**src/rtl/rename_pkg.sv**
```systemverilog
// Shared types and sizing helpers for the rename/dispatch scheduler.
package rename_pkg;

    // Scheduler state: IDLE takes a fresh decode group, SPLIT drains a held remainder.
    typedef enum logic {
        IDLE  = 1'b0,
        SPLIT = 1'b1
    } sched_state_e;

    // Stores allowed into the Store Buffer in one dispatch cycle unless overridden.
    localparam int DEFAULT_MAX_ST_PER_CYCLE = 1;

    // Counter width able to hold 0..ROB_DEPTH.
    function automatic int rob_cnt_w(input int rob_depth);
        return $clog2(rob_depth + 1);
    endfunction

    // Counter width able to hold 0..SB_DEPTH.
    function automatic int sb_cnt_w(input int sb_depth);
        return $clog2(sb_depth + 1);
    endfunction

endpackage

```
**src/rtl/rename_dispatch_sched_prefix_sel.sv**
```systemverilog
// Combinational in-order prefix selector: takes pending slots in order until the
// first one that does not fit the ROB space or the store budget.
module dispatch_prefix_sel
    import rename_pkg::*;
#(
    parameter int W         = 4,
    parameter int ROB_CNT_W = 7
) (
    input  logic [W-1:0]         pending_i,
    input  logic [W-1:0]         is_store_i,
    input  logic [ROB_CNT_W-1:0] rob_free_i,
    input  logic [31:0]          st_budget_i,
    output logic [W-1:0]         mask_o
);

    logic [31:0] rob_free_ext;
    logic [31:0] acc_cnt;
    logic [31:0] st_cnt;
    logic        stop;

    assign rob_free_ext = 32'(rob_free_i);

    // Walk slots in program order; the first valid slot that fails ends the prefix.
    always_comb begin
        // NOTE: every variable gets a default before the loop so no latch is inferred.
        mask_o  = '0;
        acc_cnt = '0;
        st_cnt  = '0;
        stop    = 1'b0;
        for (int i = 0; i < W; i++) begin
            if (pending_i[i] && !stop) begin
                if ((acc_cnt + 32'd1) <= rob_free_ext &&
                    (!is_store_i[i] || (st_cnt + 32'd1) <= st_budget_i)) begin
                    mask_o[i] = 1'b1;
                    acc_cnt   = acc_cnt + 32'd1;
                    if (is_store_i[i]) begin
                        st_cnt = st_cnt + 32'd1;
                    end
                end else begin
                    stop = 1'b1;
                end
            end
        end
    end

endmodule

```
**src/rtl/rename_dispatch_sched.sv**
```systemverilog
// Dispatch scheduler between the decode output register and rename. Sends the
// largest in-order prefix that fits ROB/SB/store limits and splits groups that
// cannot go in one cycle, acknowledging the group only once fully dispatched.
module rename_dispatch_sched
    import rename_pkg::*;
#(
    parameter int  DISPATCH_WIDTH   = 4,
    parameter int  ROB_DEPTH        = 64,
    parameter int  SB_DEPTH         = 16,
    parameter int  MAX_ST_PER_CYCLE = DEFAULT_MAX_ST_PER_CYCLE,
    localparam int ROB_CNT_W        = rob_cnt_w(ROB_DEPTH),
    localparam int SB_CNT_W         = sb_cnt_w(SB_DEPTH)
) (
    input  logic                      clk_i,
    input  logic                      rst_i,
    input  logic                      flush_i,
    input  logic                      grp_valid_i,
    input  logic [DISPATCH_WIDTH-1:0] grp_slot_valid_i,
    input  logic [DISPATCH_WIDTH-1:0] grp_is_store_i,
    output logic                      grp_ready_o,
    input  logic [ROB_CNT_W-1:0]      rob_free_cnt_i,
    input  logic [SB_CNT_W-1:0]       sb_free_cnt_i,
    input  logic                      ds_ready_i,
    output logic [DISPATCH_WIDTH-1:0] disp_mask_o,
    output logic [DISPATCH_WIDTH-1:0] sb_alloc_req_o,
    output logic                      disp_fire_o,
    output logic [31:0]               stall_cnt_o,
    output logic [31:0]               split_cnt_o
);

    sched_state_e              state_q, state_d;
    logic [DISPATCH_WIDTH-1:0] rem_q, rem_d;
    logic [31:0]               stall_cnt_q, stall_cnt_d;
    logic [31:0]               split_cnt_q, split_cnt_d;

    logic [DISPATCH_WIDTH-1:0] pending;
    logic [DISPATCH_WIDTH-1:0] sel_mask;
    logic [DISPATCH_WIDTH-1:0] disp_mask;
    logic [DISPATCH_WIDTH-1:0] left;
    logic [31:0]               sb_free_ext;
    logic [31:0]               st_budget;
    logic                      disp_fire;
    logic                      done;

    // Slots still owed for the current group: fresh group in IDLE, remainder in SPLIT.
    always_comb begin
        pending = '0;
        if (grp_valid_i) begin
            pending = (state_q == IDLE) ? grp_slot_valid_i : rem_q;
        end
    end

    assign sb_free_ext = 32'(sb_free_cnt_i);
    assign st_budget   = (sb_free_ext < 32'(MAX_ST_PER_CYCLE)) ? sb_free_ext
                                                               : 32'(MAX_ST_PER_CYCLE);

    dispatch_prefix_sel #(
        .W         (DISPATCH_WIDTH),
        .ROB_CNT_W (ROB_CNT_W)
    ) u_prefix_sel (
        .pending_i   (pending),
        .is_store_i  (grp_is_store_i),
        .rob_free_i  (rob_free_cnt_i),
        .st_budget_i (st_budget),
        .mask_o      (sel_mask)
    );

    // Nothing leaves while reset, flush or downstream back-pressure is active.
    always_comb begin
        disp_mask = '0;
        if (!rst_i && !flush_i && ds_ready_i) begin
            disp_mask = sel_mask;
        end
    end

    assign disp_fire = |disp_mask;
    assign left      = pending & ~disp_mask;
    assign done      = (left == '0);

    // Next state, remainder and counter updates for the split/stall bookkeeping.
    always_comb begin
        state_d     = state_q;
        rem_d       = rem_q;
        stall_cnt_d = stall_cnt_q;
        split_cnt_d = split_cnt_q;
        if (flush_i) begin
            state_d = IDLE;
            rem_d   = '0;
        end else begin
            case (state_q)
                IDLE: begin
                    if (!done && disp_fire) begin
                        rem_d       = left;
                        state_d     = SPLIT;
                        split_cnt_d = split_cnt_q + 32'd1;
                    end else if (!disp_fire && pending != '0) begin
                        stall_cnt_d = stall_cnt_q + 32'd1;
                    end
                end
                SPLIT: begin
                    if (done) begin
                        state_d = IDLE;
                        rem_d   = '0;
                    end else if (disp_fire) begin
                        rem_d = left;
                    end else begin
                        stall_cnt_d = stall_cnt_q + 32'd1;
                    end
                end
                default: begin
                    state_d = IDLE;
                    rem_d   = '0;
                end
            endcase
        end
    end

    // State and counter registers with synchronous reset.
    always_ff @(posedge clk_i) begin
        // NOTE: sequential state uses non-blocking assignments so all registers update together.
        if (rst_i) begin
            state_q     <= IDLE;
            rem_q       <= '0;
            stall_cnt_q <= '0;
            split_cnt_q <= '0;
        end else begin
            state_q     <= state_d;
            rem_q       <= rem_d;
            stall_cnt_q <= stall_cnt_d;
            split_cnt_q <= split_cnt_d;
        end
    end

    assign disp_mask_o    = disp_mask;
    assign sb_alloc_req_o = disp_mask & grp_is_store_i;
    assign disp_fire_o    = disp_fire;
    assign grp_ready_o    = grp_valid_i & done & ~flush_i & ~rst_i;
    assign stall_cnt_o    = stall_cnt_q;
    assign split_cnt_o    = split_cnt_q;

    // Upstream must keep the group presented while a remainder is outstanding.
    a_group_held_in_split: assert property (
        @(posedge clk_i) disable iff (rst_i || flush_i)
        (state_q == SPLIT) |-> grp_valid_i
    );

endmodule

```
**config.mk**
```make
export PLATFORM = asap7
export DESIGN_NAME = rename_dispatch_sched
export DESIGN_NICKNAME = d
export VERILOG_FILES = /design/src/rtl/rename_pkg.sv /design/src/rtl/rename_dispatch_sched_prefix_sel.sv /design/src/rtl/rename_dispatch_sched.sv
export SDC_FILE = /design/constraint.sdc
export NUM_CORES = 1
export LEC_CHECK = 0
export BUFFER_PORTS_ARGS = -buffer_cell BUFx2_ASAP7_75t_R
export CORE_ASPECT_RATIO = 2
export CORE_UTILIZATION = 60
export CORNER = BC
export DETAILED_ROUTE_END_ITERATION = 7
export GPL_ROUTABILITY_DRIVEN = 0
export PLACE_DENSITY = 0.93
export SETUP_SLACK_MARGIN = 5.0
export SYNTH_ARGS = -nofsm -noshare
export SYNTH_HDL_FRONTEND = slang
export SYNTH_SLANG_ARGS = --single-unit
export TNS_END_PERCENT = 20
```
**constraint.sdc**
```tcl
# times in ps, capacitances in fF
create_clock -name clk_i -period 595 [get_ports clk_i]
set_input_delay 0 -clock clk_i [delete_from_list [all_inputs] [get_ports clk_i]]
set_output_delay 0 -clock clk_i [all_outputs]
set_load 5 [all_outputs]
```
### Yosys cells after proc, flatten, opt, wreduce, memory -nomap -nowiden

Index checks and enable logic that the tools add are counted.

* flip-flop bits (word level): 69
* input port bits: 25
* output and inout bits: 74

* add/sub/neg operators: 8
* $lt $le $gt $ge: 9
* eq/ne operators: 6
* muxes and demuxes: 45
* bitwise operators: 9
* reduce and logical (&&, ||, !) cells: 33

Operator list (count)
* 2-to-1 mux 32 bit: 17
* adder 32 x 1 -> 32 bit, second input constant: 8
* less-or-equal comparator 32 x 5 -> 1 bit: 3
* less-or-equal comparator 32 x 7 -> 1 bit: 3
* one-hot mux 32 bit (2 select lines): 1
* 2-to-1 mux 4 bit: 6
* 2-to-1 mux 1 bit: 18
* logical AND 1 bit: 11
* logical NOT 1 bit: 11
* bitwise AND 4 bit: 2
* one-hot mux 4 bit (2 select lines): 1
* less-or-equal comparator 1 x 7 -> 1 bit, first input constant: 1
* != test 2 bit, second input constant: 3
* less-or-equal comparator 1 x 5 -> 1 bit, first input constant: 1
* < comparator 5 x 1 -> 1 bit, second input constant: 1
* 2-to-1 mux 5 bit: 1
* AND reduction 5 bit: 1
* logical NOT 4 bit: 1
* logical OR 1 bit: 4
* != test 2 x 1 -> 1 bit, second input constant: 2
* inverter 4 bit: 1
* nonzero test 4 bit: 1
* OR reduction 4 bit: 1
* bitwise AND 1 bit: 3
* other kinds (6): 8

### Logic depth before layout (Yosys ltp)

Gate-level depths: netlist of the first run.

* word-level depth: 33
* mapped depth: 13
* mapped depth without buffers: 9

### By module

From an unflattened synthesis of the first run, not the netlist that was laid out.

* cell total of the unflattened synthesis: 598
* area total of the unflattened synthesis: 70.436 µm²

By module, submodules not included
* rename_dispatch_sched: instances 1, cells each 526, area each 62.577 µm²
* dispatch_prefix_sel: instances 1, cells each 72, area each 7.859 µm²

### Least setup slack after synthesis of the first run

Ideal clock, no wire load.

* path type: reg2reg
* start: register split_cnt_q[2], in the netlist split_cnt_o[2]
* end: register split_cnt_q[28], in the netlist split_cnt_o[28]
* setup time: 14.0 ps
* arrival: 315.3 ps
* slack: 265.7 ps
* cell stages (with the launch flop): 12
* path buffers: 2
* period minus slack after synthesis: 329.3 ps
* cells stage by stage: DFFHQNx1 OR5x1 OR5x1 BUFx3 OR2x2 OR3x1 OR4x1 OR3x1 AO221x1 BUFx3 OR3x1 AOI21x1

* cells in the longest elaborated chain, start to end: 1

RTL lines
* start: declaration: RTL line rename_dispatch_sched.sv:34 `logic [31:0] split_cnt_q, split_cnt_d;`
* start signal: assignment: RTL line rename_dispatch_sched.sv:130 `split_cnt_q <= split_cnt_d;`
* adder 32 x 1 -> 32 bit: RTL line rename_dispatch_sched.sv:95 `split_cnt_d = split_cnt_q + 32'd1;`

Every way passes these cells.
A chain may end at the register's enable or synchronous reset.

### Worst setup path after layout of the first run

* start: register state_q
* end: register split_cnt_q[7], in the netlist split_cnt_o[7]

* cells in the longest elaborated chain, start to end: 28

RTL lines
* start: declaration: RTL line rename_dispatch_sched.sv:31 `sched_state_e state_q, state_d;`
* start signal: assignment: RTL line rename_dispatch_sched.sv:127 `state_q <= state_d;`
* 2-to-1 mux 4 bit: RTL line rename_dispatch_sched.sv:49 `pending = (state_q == IDLE) ? grp_slot_valid_i : rem_q;`
* 2-to-1 mux 4 bit: RTL line rename_dispatch_sched.sv:48 `if (grp_valid_i) begin`
* 2-to-1 mux 32 bit: RTL line rename_dispatch_sched_prefix_sel.sv:31 `if (pending_i[i] && !stop) begin`
* adder 32 x 1 -> 32 bit: RTL line rename_dispatch_sched_prefix_sel.sv:33, rename_dispatch_sched_prefix_sel.sv:37
* less-or-equal comparator 32 x 5 -> 1 bit: RTL line rename_dispatch_sched_prefix_sel.sv:33 `(!is_store_i[i] || (st_cnt + 32'd1) <= st_budget_i)) begin`
* logical OR 1 bit: RTL line rename_dispatch_sched_prefix_sel.sv:33
* logical AND 1 bit: RTL line rename_dispatch_sched_prefix_sel.sv:32 `if ((acc_cnt + 32'd1) <= rob_free_ext &&`
* 2-to-1 mux 32 bit: RTL line rename_dispatch_sched_prefix_sel.sv:32
* (+12 left out)
* 2-to-1 mux 1 bit: RTL line rename_dispatch_sched_prefix_sel.sv:31
* 2-to-1 mux 4 bit: RTL line rename_dispatch_sched.sv:71 `if (!rst_i && !flush_i && ds_ready_i) begin`
* inverter 4 bit: RTL line rename_dispatch_sched.sv:77 `assign left = pending & ~disp_mask;`
* bitwise AND 4 bit: RTL line rename_dispatch_sched.sv:77
* logical NOT 4 bit: RTL line rename_dispatch_sched.sv:78 `assign done = (left == '0);`
* logical NOT 1 bit: RTL line rename_dispatch_sched.sv:92 `if (!done && disp_fire) begin`
* logical AND 1 bit: RTL line rename_dispatch_sched.sv:92
* AND reduction 3 bit (no source line) *

Every way passes the cells marked *; elsewhere a longest branch is shown, timed or not.

==> run metrics, run 1 <==
outcome finished clean; number of DRC violations after detailed routing 0; per-cell via count in the routed design 7.05; Max Cap Viol 0; syn avg cell area 0.120 µm²; Core Util, Final a little under three quarters; CTS hold repair buffers 7; P&R area growth vs syn 15.9%; boundary pin count 99; power after layout about 340 µW; wire length reported by the detailed router around 1400 µm; via total after detailed routing 5106; post-route cell area 72.9 µm²; cell-by-cell listing of the critical path NOR2x1 > OA221x2 > OA211x2 > AO211x2 > AOI221x1 > OA222x2 > AO22x2 > OA31x2 > OA21x2; Chip Width between 9 and 10 µm; minimum period implied by the final worst setup slack 435 ps; Fin Clk Skew approximately 2.8 ps; post-synthesis sequential element count approximately 70; worst-case setup margin in the final layout 160 ps; power density over the cells 4650 nW/µm²; combined global-route utilization of all metal layers between 10% and 20%; most used flip-flop cell after synthesis DFFHQNx1_ASAP7_75t_R; worst-path maximum fanout 36; number of library cell types mapped by synthesis 38; depth of the CTS H-tree 3; data arrival time of the critical path 473 ps; Critical-path top delay cell DFFHQNx1_ASAP7_75t_R; crit start category register; CTS Root Cell BUFx4_ASAP7_75t_R; category of the most critical setup path reg2reg; Worst VDD drop 1200 µV; worst min path class in2reg; setup_tns 0 ps; ANT nets after route 0; total count of hold-check failures in the final report 0; data required time at the worst endpoint 633 ps; Worst-Margin Slew about 250 ps; leftover overflow at the end of global routing 0; WL/cell 1.92 µm; net count after synthesis about 550; largest net degree at the start of global routing 52; initial core utilization 61.2%; type of element capturing the critical path register; via count of the first global-routing pass around 4900; die footprint about 150 µm²; number of iterations in the first detailed-routing pass 4; number of cells upsized or downsized after cts 0; Syn. warnings 1; Seq/Total Area, Yosys between 30% and 40%; instance count of the mapped netlist about 520; number of standard-cell rows in the floorplan 53; HPWL after DPL 1060 µm; leakage power 45.0 nW; fin nets 639; count of antenna diodes in the layout 0; Die Height 16.5 µm; cts bufs inserted 9; initial detailed-routing violation count 112; portion of the clock cycle consumed by the worst path in the final layout roughly three quarters; Fmax achieved around 2300 MHz; share of post-route cells with drive strength above 1 35.9%; share of flip-flops with an asynchronous set or reset 0%; Final Setup Violations 0; TritonCTS clock tree built; worst setup slack before clock tree synthesis 165 ps; Clock Tree Buf Depth 2; Post-Layout Cell Count 724; clock edge transition at the registers on the reported setup and hold paths 16 ps; summed instance area of the synthesized netlist 62.9 µm²; number of cells in the design after placement 702; count of buffers inserted at the top-level ports 98; DP Area 70.7 µm²; first-pass GRT wire length 2250 µm; slowest stage delay, CP roughly 110 ps; Min Hold Slack 6.50 ps; RSZ-0062 raised after global routing false; Clk Latency, worst-skew pair roughly 47 ps; fillcell total between 500 and 600; CORE AREA 103 µm²; max_slew headroom between 20% and 30%; post-CTS setup buffer count 0; max-slew violations 0; total number of clock tree sinks 69
[power by group]
part | internal (mW) | switching (mW) | leakage [nW] | total (mW)
clock network | 0.0636 | 0.0610 | 1.26 | 0.125
registers | 0.176 | 0.00167 | 11.4 | 0.177
logic | 0.0132 | 0.0233 | 32.4 | 0.0365
[sequential cells by signal (all words and copies together) (netlist names)]
| name | flops |
|---|---|
| split_cnt_o | 32 |
| rem_q | 4 |
| stall_cnt_o | 32 |
| state_q | 1 |
[logic make-up (layout without fill, tap and decap cells)]
family,count (synthesis),count (layout),synth area share [%]
compound gates,118,118,24.0
buf+inv,112,206,9.83
simple gates,218,218,32.4
flops,69,69,32.0
xor+xnor,7,7,1.79
[final timing paths]
kind             from               to  slack [ps]  cells after the start
min             rst_i  stall_cnt_o[28]           6                      4
max reg2reg   state_q   split_cnt_o[7]         160                      9
min reg2reg  rem_q[0]         rem_q[0]          46                      2
max           state_q   split_cnt_o[7]         160                      9
[synth_stat cells, drive strengths merged, types with 9 or more instances]
cell / instances / share of area [%]
OA211: 13 / 2.4
OAI21: 43 / 8.0
NAND2: 17 / 2.4
AND3: 37 / 5.2
AND2: 20 / 2.8
OR4: 30 / 4.9
OR3: 42 / 5.8
OR2: 27 / 3.8
INV: 85 / 5.9
AO31: 9 / 3.3
BUF: 27 / 3.9
OR5: 16 / 3.0
OA21: 14 / 2.3
AO21: 14 / 1.9
NOR2: 20 / 2.8
DFFHQN: 69 / 32
[layer usage]
metal  share of wire [%]  GRT usage (%)  vias up  wire (µm)
M6                     0              0        0          0
M2                    30           20.0     2678        414
M4                   9.6           3.59       52        133
M1                     -              -     2013          -
M3                    57           27.1      363        788
M5                   3.9           3.77        0         54
M7                     0              0        -          0
[cell usage in the layout, fill, tap and decap left out, types with 2 or more instances in the layout]
cell and n:
BUFx2_ASAP7_75t_R 107, AND5x1_ASAP7_75t_R 2, BUFx4_ASAP7_75t_R 9, AND4x1_ASAP7_75t_R 4, AND2x2_ASAP7_75t_R 20, OA31x2_ASAP7_75t_R 2, OA21x2_ASAP7_75t_R 14, AO31x2_ASAP7_75t_R 9
AOI21x1_ASAP7_75t_R 8, OA222x2_ASAP7_75t_R 2, OAI21x1_ASAP7_75t_R 43, DFFHQNx1_ASAP7_75t_R 69, OR5x1_ASAP7_75t_R 15, NOR3x1_ASAP7_75t_R 3, OR3x1_ASAP7_75t_R 42, NAND2x1_ASAP7_75t_R 17
AND3x1_ASAP7_75t_R 35, AO21x1_ASAP7_75t_R 14, XNOR2x2_ASAP7_75t_R 7, AOI22x1_ASAP7_75t_R 2, AO32x1_ASAP7_75t_R 2, AO221x1_ASAP7_75t_R 2, OR4x1_ASAP7_75t_R 30, OR2x2_ASAP7_75t_R 27
NOR2x1_ASAP7_75t_R 20, AND3x2_ASAP7_75t_R 2, INVx1_ASAP7_75t_R 85, BUFx4f_ASAP7_75t_R 3, OA211x2_ASAP7_75t_R 13
[worst max-delay path: cells and delay by family (launching register included)]
| kind | cells | cell delay [ps] |
|---|---|---|
| flops | 1 | 107 |
| simple gates | 1 | 34 |
| compound gates | 8 | 277 |
[layout make-up]
cell class / count / area [µm²] / share of cell area (%)
tap: 106 / 3.09 / 4.24
timing repair buffer: 106 / 7.74 / 10.6
clock buffer: 15 / 1.65 / 2.26
sequential: 69 / 20.1 / 27.6
multi-input combinational: 343 / 36.6 / 50.2
inverter: 85 / 3.72 / 5.10
(Power assumes the default switching activity.)
==> run 2, diff against run 1 <==
--- a/config.mk
+++ b/config.mk
@@ -7,11 +7,11 @@
 export LEC_CHECK = 0
 export BUFFER_PORTS_ARGS = -buffer_cell BUFx2_ASAP7_75t_R
 export CORE_ASPECT_RATIO = 2
-export CORE_UTILIZATION = 60
+export CORE_UTILIZATION = 51
 export CORNER = BC
 export DETAILED_ROUTE_END_ITERATION = 7
 export GPL_ROUTABILITY_DRIVEN = 0
-export PLACE_DENSITY = 0.93
+export PLACE_DENSITY = 0.85
 export SETUP_SLACK_MARGIN = 5.0
 export SYNTH_ARGS = -nofsm -noshare
 export SYNTH_HDL_FRONTEND = slang
==> constraint.sdc (replaced) <==
# times in ps, capacitances in fF
create_clock -name clk_i -period 371 [get_ports clk_i]
set_input_delay 0 -clock clk_i [delete_from_list [all_inputs] [get_ports clk_i]]
set_output_delay 0 -clock clk_i [all_outputs]
set_load 5 [all_outputs]
==> run metrics, run 2 (synthesized netlist as in run 1, its figures left out) <==
outcome finished clean; TritonCTS clock tree built; via total after detailed routing 5054; number of iterations in the first detailed-routing pass 4; fillcell total 669; Worst VDD drop ~2200 µV; most frequent CP cell OR5x1_ASAP7_75t_R; data arrival time of the critical path 383 ps; CORE AREA roughly 120 µm²; fin nets 649; data required time at the worst endpoint 411 ps; delay-heaviest family, CP simple AND/OR/NAND/NOR gates; P&R area growth vs syn 17.5%; clock edge transition at the registers on the reported setup and hold paths about 20 ps; initial core utilization a little over half; setup_tns 0 ps; category of the most critical setup path reg2reg; crit start category register; RSZ-0062 raised after global routing false; Fin Clk Skew 3.71 ps; Die Height between 15 and 20 µm; wire length on M4 119 µm; DP Area 71.7 µm²; combined global-route utilization of all metal layers 9.81%; max-slew violations 0; total number of clock tree sinks 69; power after layout 531 µW; Critical-path top delay cell DFFHQNx1_ASAP7_75t_R; leftover overflow at the end of global routing 0; max_slew headroom 73.0%; via count of the first global-routing pass ~5000; Min Hold Slack 8.55 ps; worst-path maximum fanout 5; Final Setup Violations 0; count of cells along the worst register-to-register path 9; cell-by-cell listing of the critical path OR5x1 > OR5x1 > OR3x1 > OR5x1 > OR2x2 > OR4x1 > OR4x1 > XNOR2x2 > AND2x2; Chip Width 9.85 µm; Clock Tree Buf Depth 2; Max Cap Viol 0; CTS Root Cell BUFx4_ASAP7_75t_R; share of post-route cells with drive strength above 1 a little under two fifths; portion of the clock cycle consumed by the worst path in the final layout ~92%; launching point of the worst reg2reg path stall_cnt_o[3]; DRT M2 WL 417 µm; number of DRC violations after detailed routing 0; wire length reported by the detailed router 1400 µm; total count of hold-check failures in the final report 0; initial detailed-routing violation count 146; worst min-delay path endpoint split_cnt_o[25]; setup slack, reg-to-reg 28 ps; hold path startpoint rst_i; hold depth 5; buffer and inverter count on the worst path 0; die footprint 174 µm²; worst min path class in2reg; post-route cell area 73.9 µm²; minimum period implied by the final worst setup slack 343 ps; type of element capturing the critical path register; WL/cell between 1.5 and 2 µm; Max Used Layer M5; depth of the CTS H-tree 3; per-cell via count in the routed design 6.80; cts bufs inserted 9; Fmax achieved 2920 MHz; M3 Wirelength 815 µm; most common cell after layout, fill and taps aside BUFx2_ASAP7_75t_R; boundary pin count 99; number of standard-cell rows in the floorplan 57; largest net degree at the start of global routing 36; HPWL after DPL approximately 1100 µm; post-CTS setup buffer count 0; most frequent cells in the layout 107 x BUFx2_ASAP7_75t_R, 85 x INVx1_ASAP7_75t_R, 69 x DFFHQNx1_ASAP7_75t_R, 43 x OAI21x1_ASAP7_75t_R, 42 x OR3x1_ASAP7_75t_R; power density over the cells 7190 nW/µm²; number of cells upsized or downsized after cts 0; terminus of the critical flop-to-flop path stall_cnt_o[27]; first-pass GRT wire length 2260 µm; count of buffers inserted at the top-level ports 98; slowest stage delay, CP approximately 47 ps; leakage power 45.9 nW; count of antenna diodes in the layout 0; Clk Latency, worst-skew pair 48 ps; ANT nets after route 0; Worst-Margin Slew 86.4 ps
run 2: cell types whose count changed in the layout (fill, tap and decap cells not counted):
cell and delta:
BUFx3_ASAP7_75t_R +9, INVx3_ASAP7_75t_R +3, BUFx4f_ASAP7_75t_R -2, INVx5_ASAP7_75t_R +2, BUFx12_ASAP7_75t_R -1
run 2: final cells by class:
cell class,instances,area [µm²],share of cell area [%]
Multi-Input combinational cell,343,36.6,49.5
Timing Repair Buffer,116,8.60,11.6
Clock buffer,11,1.11,1.50
Clock inverter,5,0.423,0.572
Inverter,85,3.72,5.03
Sequential cell,69,20.1,27.2
Tap cell,114,3.32,4.50
run 2: per-stage QoR:
step	std cells	util [%]	setup WS [ps]
after floorplan	524	-	41.7
after global placement	719	60.0	29.2
after detailed placement	719	60.0	27.7
after CTS	743	61.7	27.7
after global routing	743	61.7	20.4
final	743	61.7	28.0
run 2: repair_timing:
action                                  in CTS  in global routing
hold buffers                                 8                  0
endpoints found under the setup margin       0                  0
endpoints found under the hold margin       16                  0
run 2: worst min-delay path, cell delays in order:
cell and delay (ps):
BUFx2_ASAP7_75t_R 10, BUFx2_ASAP7_75t_R 13, BUFx2_ASAP7_75t_R 13, BUFx3_ASAP7_75t_R 23
AOI21x1_ASAP7_75t_R 9
run 2: routing by layer:
metal	track usage (%)	up-vias
M7	0	-
M6	0	0
M5	3.38	0
M4	3.20	49
M3	23.6	263
M2	16.7	2708
M1	-	2034
run 2: how the worst max path moves through the flow:
| stage | startpoint | to | slack, ps | depth (start not counted) |
|---|---|---|---|---|
| 2_1_floorplan | split_cnt_o[2] | split_cnt_o[28] | 42 | 11 |
| 3_3_place_gp | stall_cnt_o[1] | stall_cnt_o[27] | 29 | 9 |
| 3_5_place_dp | stall_cnt_o[1] | stall_cnt_o[27] | 28 | 9 |
| 4_1_cts | split_cnt_o[2] | split_cnt_o[27] | 28 | 9 |
| 5_1_grt | stall_cnt_o[2] | stall_cnt_o[30] | 20 | 9 |
| 6_report | stall_cnt_o[3] | stall_cnt_o[27] | 28 | 9 |
run 2: report_power, final:
| group | switching, mW | internal, mW | leakage (nW) |
|---|---|---|---|
| clock network | 0.110 | 0.0763 | 1.13 |
| logic | 0.0381 | 0.0230 | 33.4 |
| registers | 0.00194 | 0.281 | 11.4 |
| total | 0.150 | 0.381 | 45.9 |
==> run 3, diff against run 2 <==
--- a/config.mk
+++ b/config.mk
@@ -5,9 +5,10 @@
 export SDC_FILE = /design/constraint.sdc
 export NUM_CORES = 1
 export LEC_CHECK = 0
+export ABC_AREA = 1
 export BUFFER_PORTS_ARGS = -buffer_cell BUFx2_ASAP7_75t_R
 export CORE_ASPECT_RATIO = 2
-export CORE_UTILIZATION = 51
+export CORE_UTILIZATION = 52
 export CORNER = BC
 export DETAILED_ROUTE_END_ITERATION = 7
 export GPL_ROUTABILITY_DRIVEN = 0
==> run metrics, run 3 <==
outcome finished clean; via count of the first global-routing pass 5524; combinational family with the most area after synthesis simple AND/OR/NAND/NOR gates; power density over the cells roughly 7700 nW/µm²; hold depth 4; XOR/XNOR share of the synthesized area 4.43%; Min Hold Slack about 2.6 ps; RSZ-0062 raised after global routing false; wire length reported by the detailed router 1440 µm; most frequent CP cell NAND2x1_ASAP7_75t_R; Chip Width between 10 and 15 µm; portion of total power attributed to combinational logic 16.5%; Critical-path top delay cell DFFHQNx1_ASAP7_75t_R; Net Sw Frac approximately 29%; top cell type's share of synthesized area 27.8%; per-cell via count in the routed design 6.23; simple logic cell fraction of the synthesized area 38.4%; syn avg cell area 0.117 µm²; number of iterations in the first detailed-routing pass 4; combined global-route utilization of all metal layers 9.50%; WL/cell roughly 1.7 µm; power after layout 647 µW; data arrival time of the critical path 391 ps; HPWL after DPL 1180 µm; P&R area growth vs syn 16.3%; CTS Root Cell BUFx4_ASAP7_75t_R; type of element capturing the critical path register; die footprint 193 µm²; Die Height 18.7 µm; crit start category register; largest net degree at the start of global routing 46; Seq/Total Area, Yosys approximately 28%; boundary pin count 99; Max Cap Viol 0; instance count of the mapped netlist 620; fin nets 743; slowest stage delay, CP between 50 and 60 ps; Clk Latency, worst-skew pair slightly below 50 ps; Clock Tree Buf Depth 2; cell types with the largest area share after synthesis DFFHQNx1_ASAP7_75t_R 28%, NOR2x1_ASAP7_75t_R 9.9%, OAI21x1_ASAP7_75t_R 7.1%; number of DRC violations after detailed routing 0; initial detailed-routing violation count 107; power share of the sequential group 44.2%; clock edge transition at the registers on the reported setup and hold paths 19 ps; power share of the clock group 39.3%; internal power of the cells between 400 and 500 µW; count of cells along the worst register-to-register path 15; minimum period implied by the final worst setup slack 350 ps; most frequent cell after synthesis INVx1_ASAP7_75t_R; depth of the CTS H-tree 3; Final Setup Violations 0; Fin Clk Skew 3.73 ps; data required time at the worst endpoint 411 ps; share of post-route cells with drive strength above 1 34.3%; initial core utilization around 53%; category of the most critical setup path reg2reg; most used flip-flop cell after synthesis DFFHQNx1_ASAP7_75t_R; Worst VDD drop 2040 µV; net count after synthesis 645; Syn. warnings 1; fraction of the mapped netlist area in adder cells 0%; first-pass GRT wire length 2410 µm; worst min path class in2reg; TritonCTS clock tree built; max_slew headroom 39.4%; ANT nets after route 0; cell-by-cell listing of the critical path BUFx3 > OA21x2 > OA21x2 > NAND3x1 > OAI21x1 > NAND2x1 > NAND2x1 > NOR2x1 > OAI21x1 > NAND2x1 > NOR2x2 > NAND2x2 > INVx2 > AO21x1 > NOR2x2; count of buffers inserted at the top-level ports 98; CORE AREA 136 µm²; via total after detailed routing between 5000 and 6000; most frequent cells in the layout 102 x BUFx2_ASAP7_75t_R, 96 x INVx1_ASAP7_75t_R, 82 x NOR2x1_ASAP7_75t_R, 69 x DFFHQNx1_ASAP7_75t_R, 50 x NAND2x1_ASAP7_75t_R; total number of clock tree sinks 69; Worst-Margin Slew 194 ps; worst setup slack before clock tree synthesis around 22 ps; number of standard-cell rows in the floorplan 61; most common cell after layout, fill and taps aside BUFx2_ASAP7_75t_R; total count of hold-check failures in the final report 0; P_sw 188 µW; top post-synthesis cells by count 97 x INVx1_ASAP7_75t_R, 82 x NOR2x1_ASAP7_75t_R, 69 x DFFHQNx1_ASAP7_75t_R; count of antenna diodes in the layout 0; cts bufs inserted 9; leakage power 52.6 nW; portion of the clock cycle consumed by the worst path in the final layout a little over nine tenths; number of library cell types mapped by synthesis 33; summed instance area of the synthesized netlist 72.3 µm²; setup_tns 0 ps; dominant cell type by area after synthesis DFFHQNx1_ASAP7_75t_R; post-synthesis sequential element count 69; max-slew violations 0; Compound-Gate Fraction of Synth Area 19.9%; Fmax achieved 2850 MHz; worst-case setup margin in the final layout between 20 and 25 ps; worst-path maximum fanout 21; leftover overflow at the end of global routing 0; share of flip-flops with an asynchronous set or reset 0%
run 3: area by class of cell:
type | count | area [µm²]
sequential | 69 | 20.1
multi-input combinational | 427 | 45.4
tap | 122 | 3.56
timing repair buffer | 107 | 7.93
inverter | 104 | 4.71
clock inverter | 4 | 0.598
fill | 778 | 51.9
clock buffer | 12 | 1.82
run 3: timing repair:
action,in CTS,in global routing
setup buffers,0,0
hold buffers,4,0
endpoints found under the hold margin,22,0
gates resized for setup,0,0
run 3: logic make-up after synthesis:
logic type,after synthesis
AOI/OAI and AO/OA,130
xor gates and xnor gates,20
and+or+nand+nor,277
DFF,69
buffers and inverters,124
run 3: critical path: cells and delay by family (launching register included):
family,cells,cell delay (ps)
AO/OA/AOI/OAI,5,103
buffers and inverters,2,57
flip-flops,1,50
AND/OR/NAND/NOR,8,117
run 3: stage by stage:
step	area, µm²	utilization, %	instances
detailed placement	81.4	59.8	825
global placement	81.4	59.8	825
finish	84.1	61.8	845
CTS	84.1	61.8	845
global route	84.1	61.8	845
floorplan	72.3	-	620
run 3: power by group through the flow:
stage	clock, mW	sequential (mW)	combinational [mW]
floorplan	0	0.297	0.0899
finish	0.255	0.286	0.107
global placement	0	0.297	0.104
detailed placement	0	0.297	0.106
global route	0.266	0.286	0.111
CTS	0.257	0.286	0.107
run 3: path summary, 6_finish.rpt:
check | slack, ps | endpoint | startpoint
hold / removal | 3 | split_cnt_o[25] | rst_i
hold reg to reg | 37 | split_cnt_o[27] | split_cnt_o[27]
setup reg to reg | 21 | stall_cnt_o[21] | state_q
setup / recovery | 21 | stall_cnt_o[21] | state_q
run 3: routing by layer:
layer | wire, µm | global-route usage [%] | share of wire (%) | up-vias
M1 | - | - | - | 2164
M2 | 447 | 15.7 | 31 | 2817
M3 | 842 | 23.5 | 58 | 214
M4 | 84 | 2.61 | 5.8 | 70
M5 | 70 | 3.73 | 4.8 | 0
M6 | 0 | 0 | 0 | 0
M7 | 0 | 0 | 0 | -
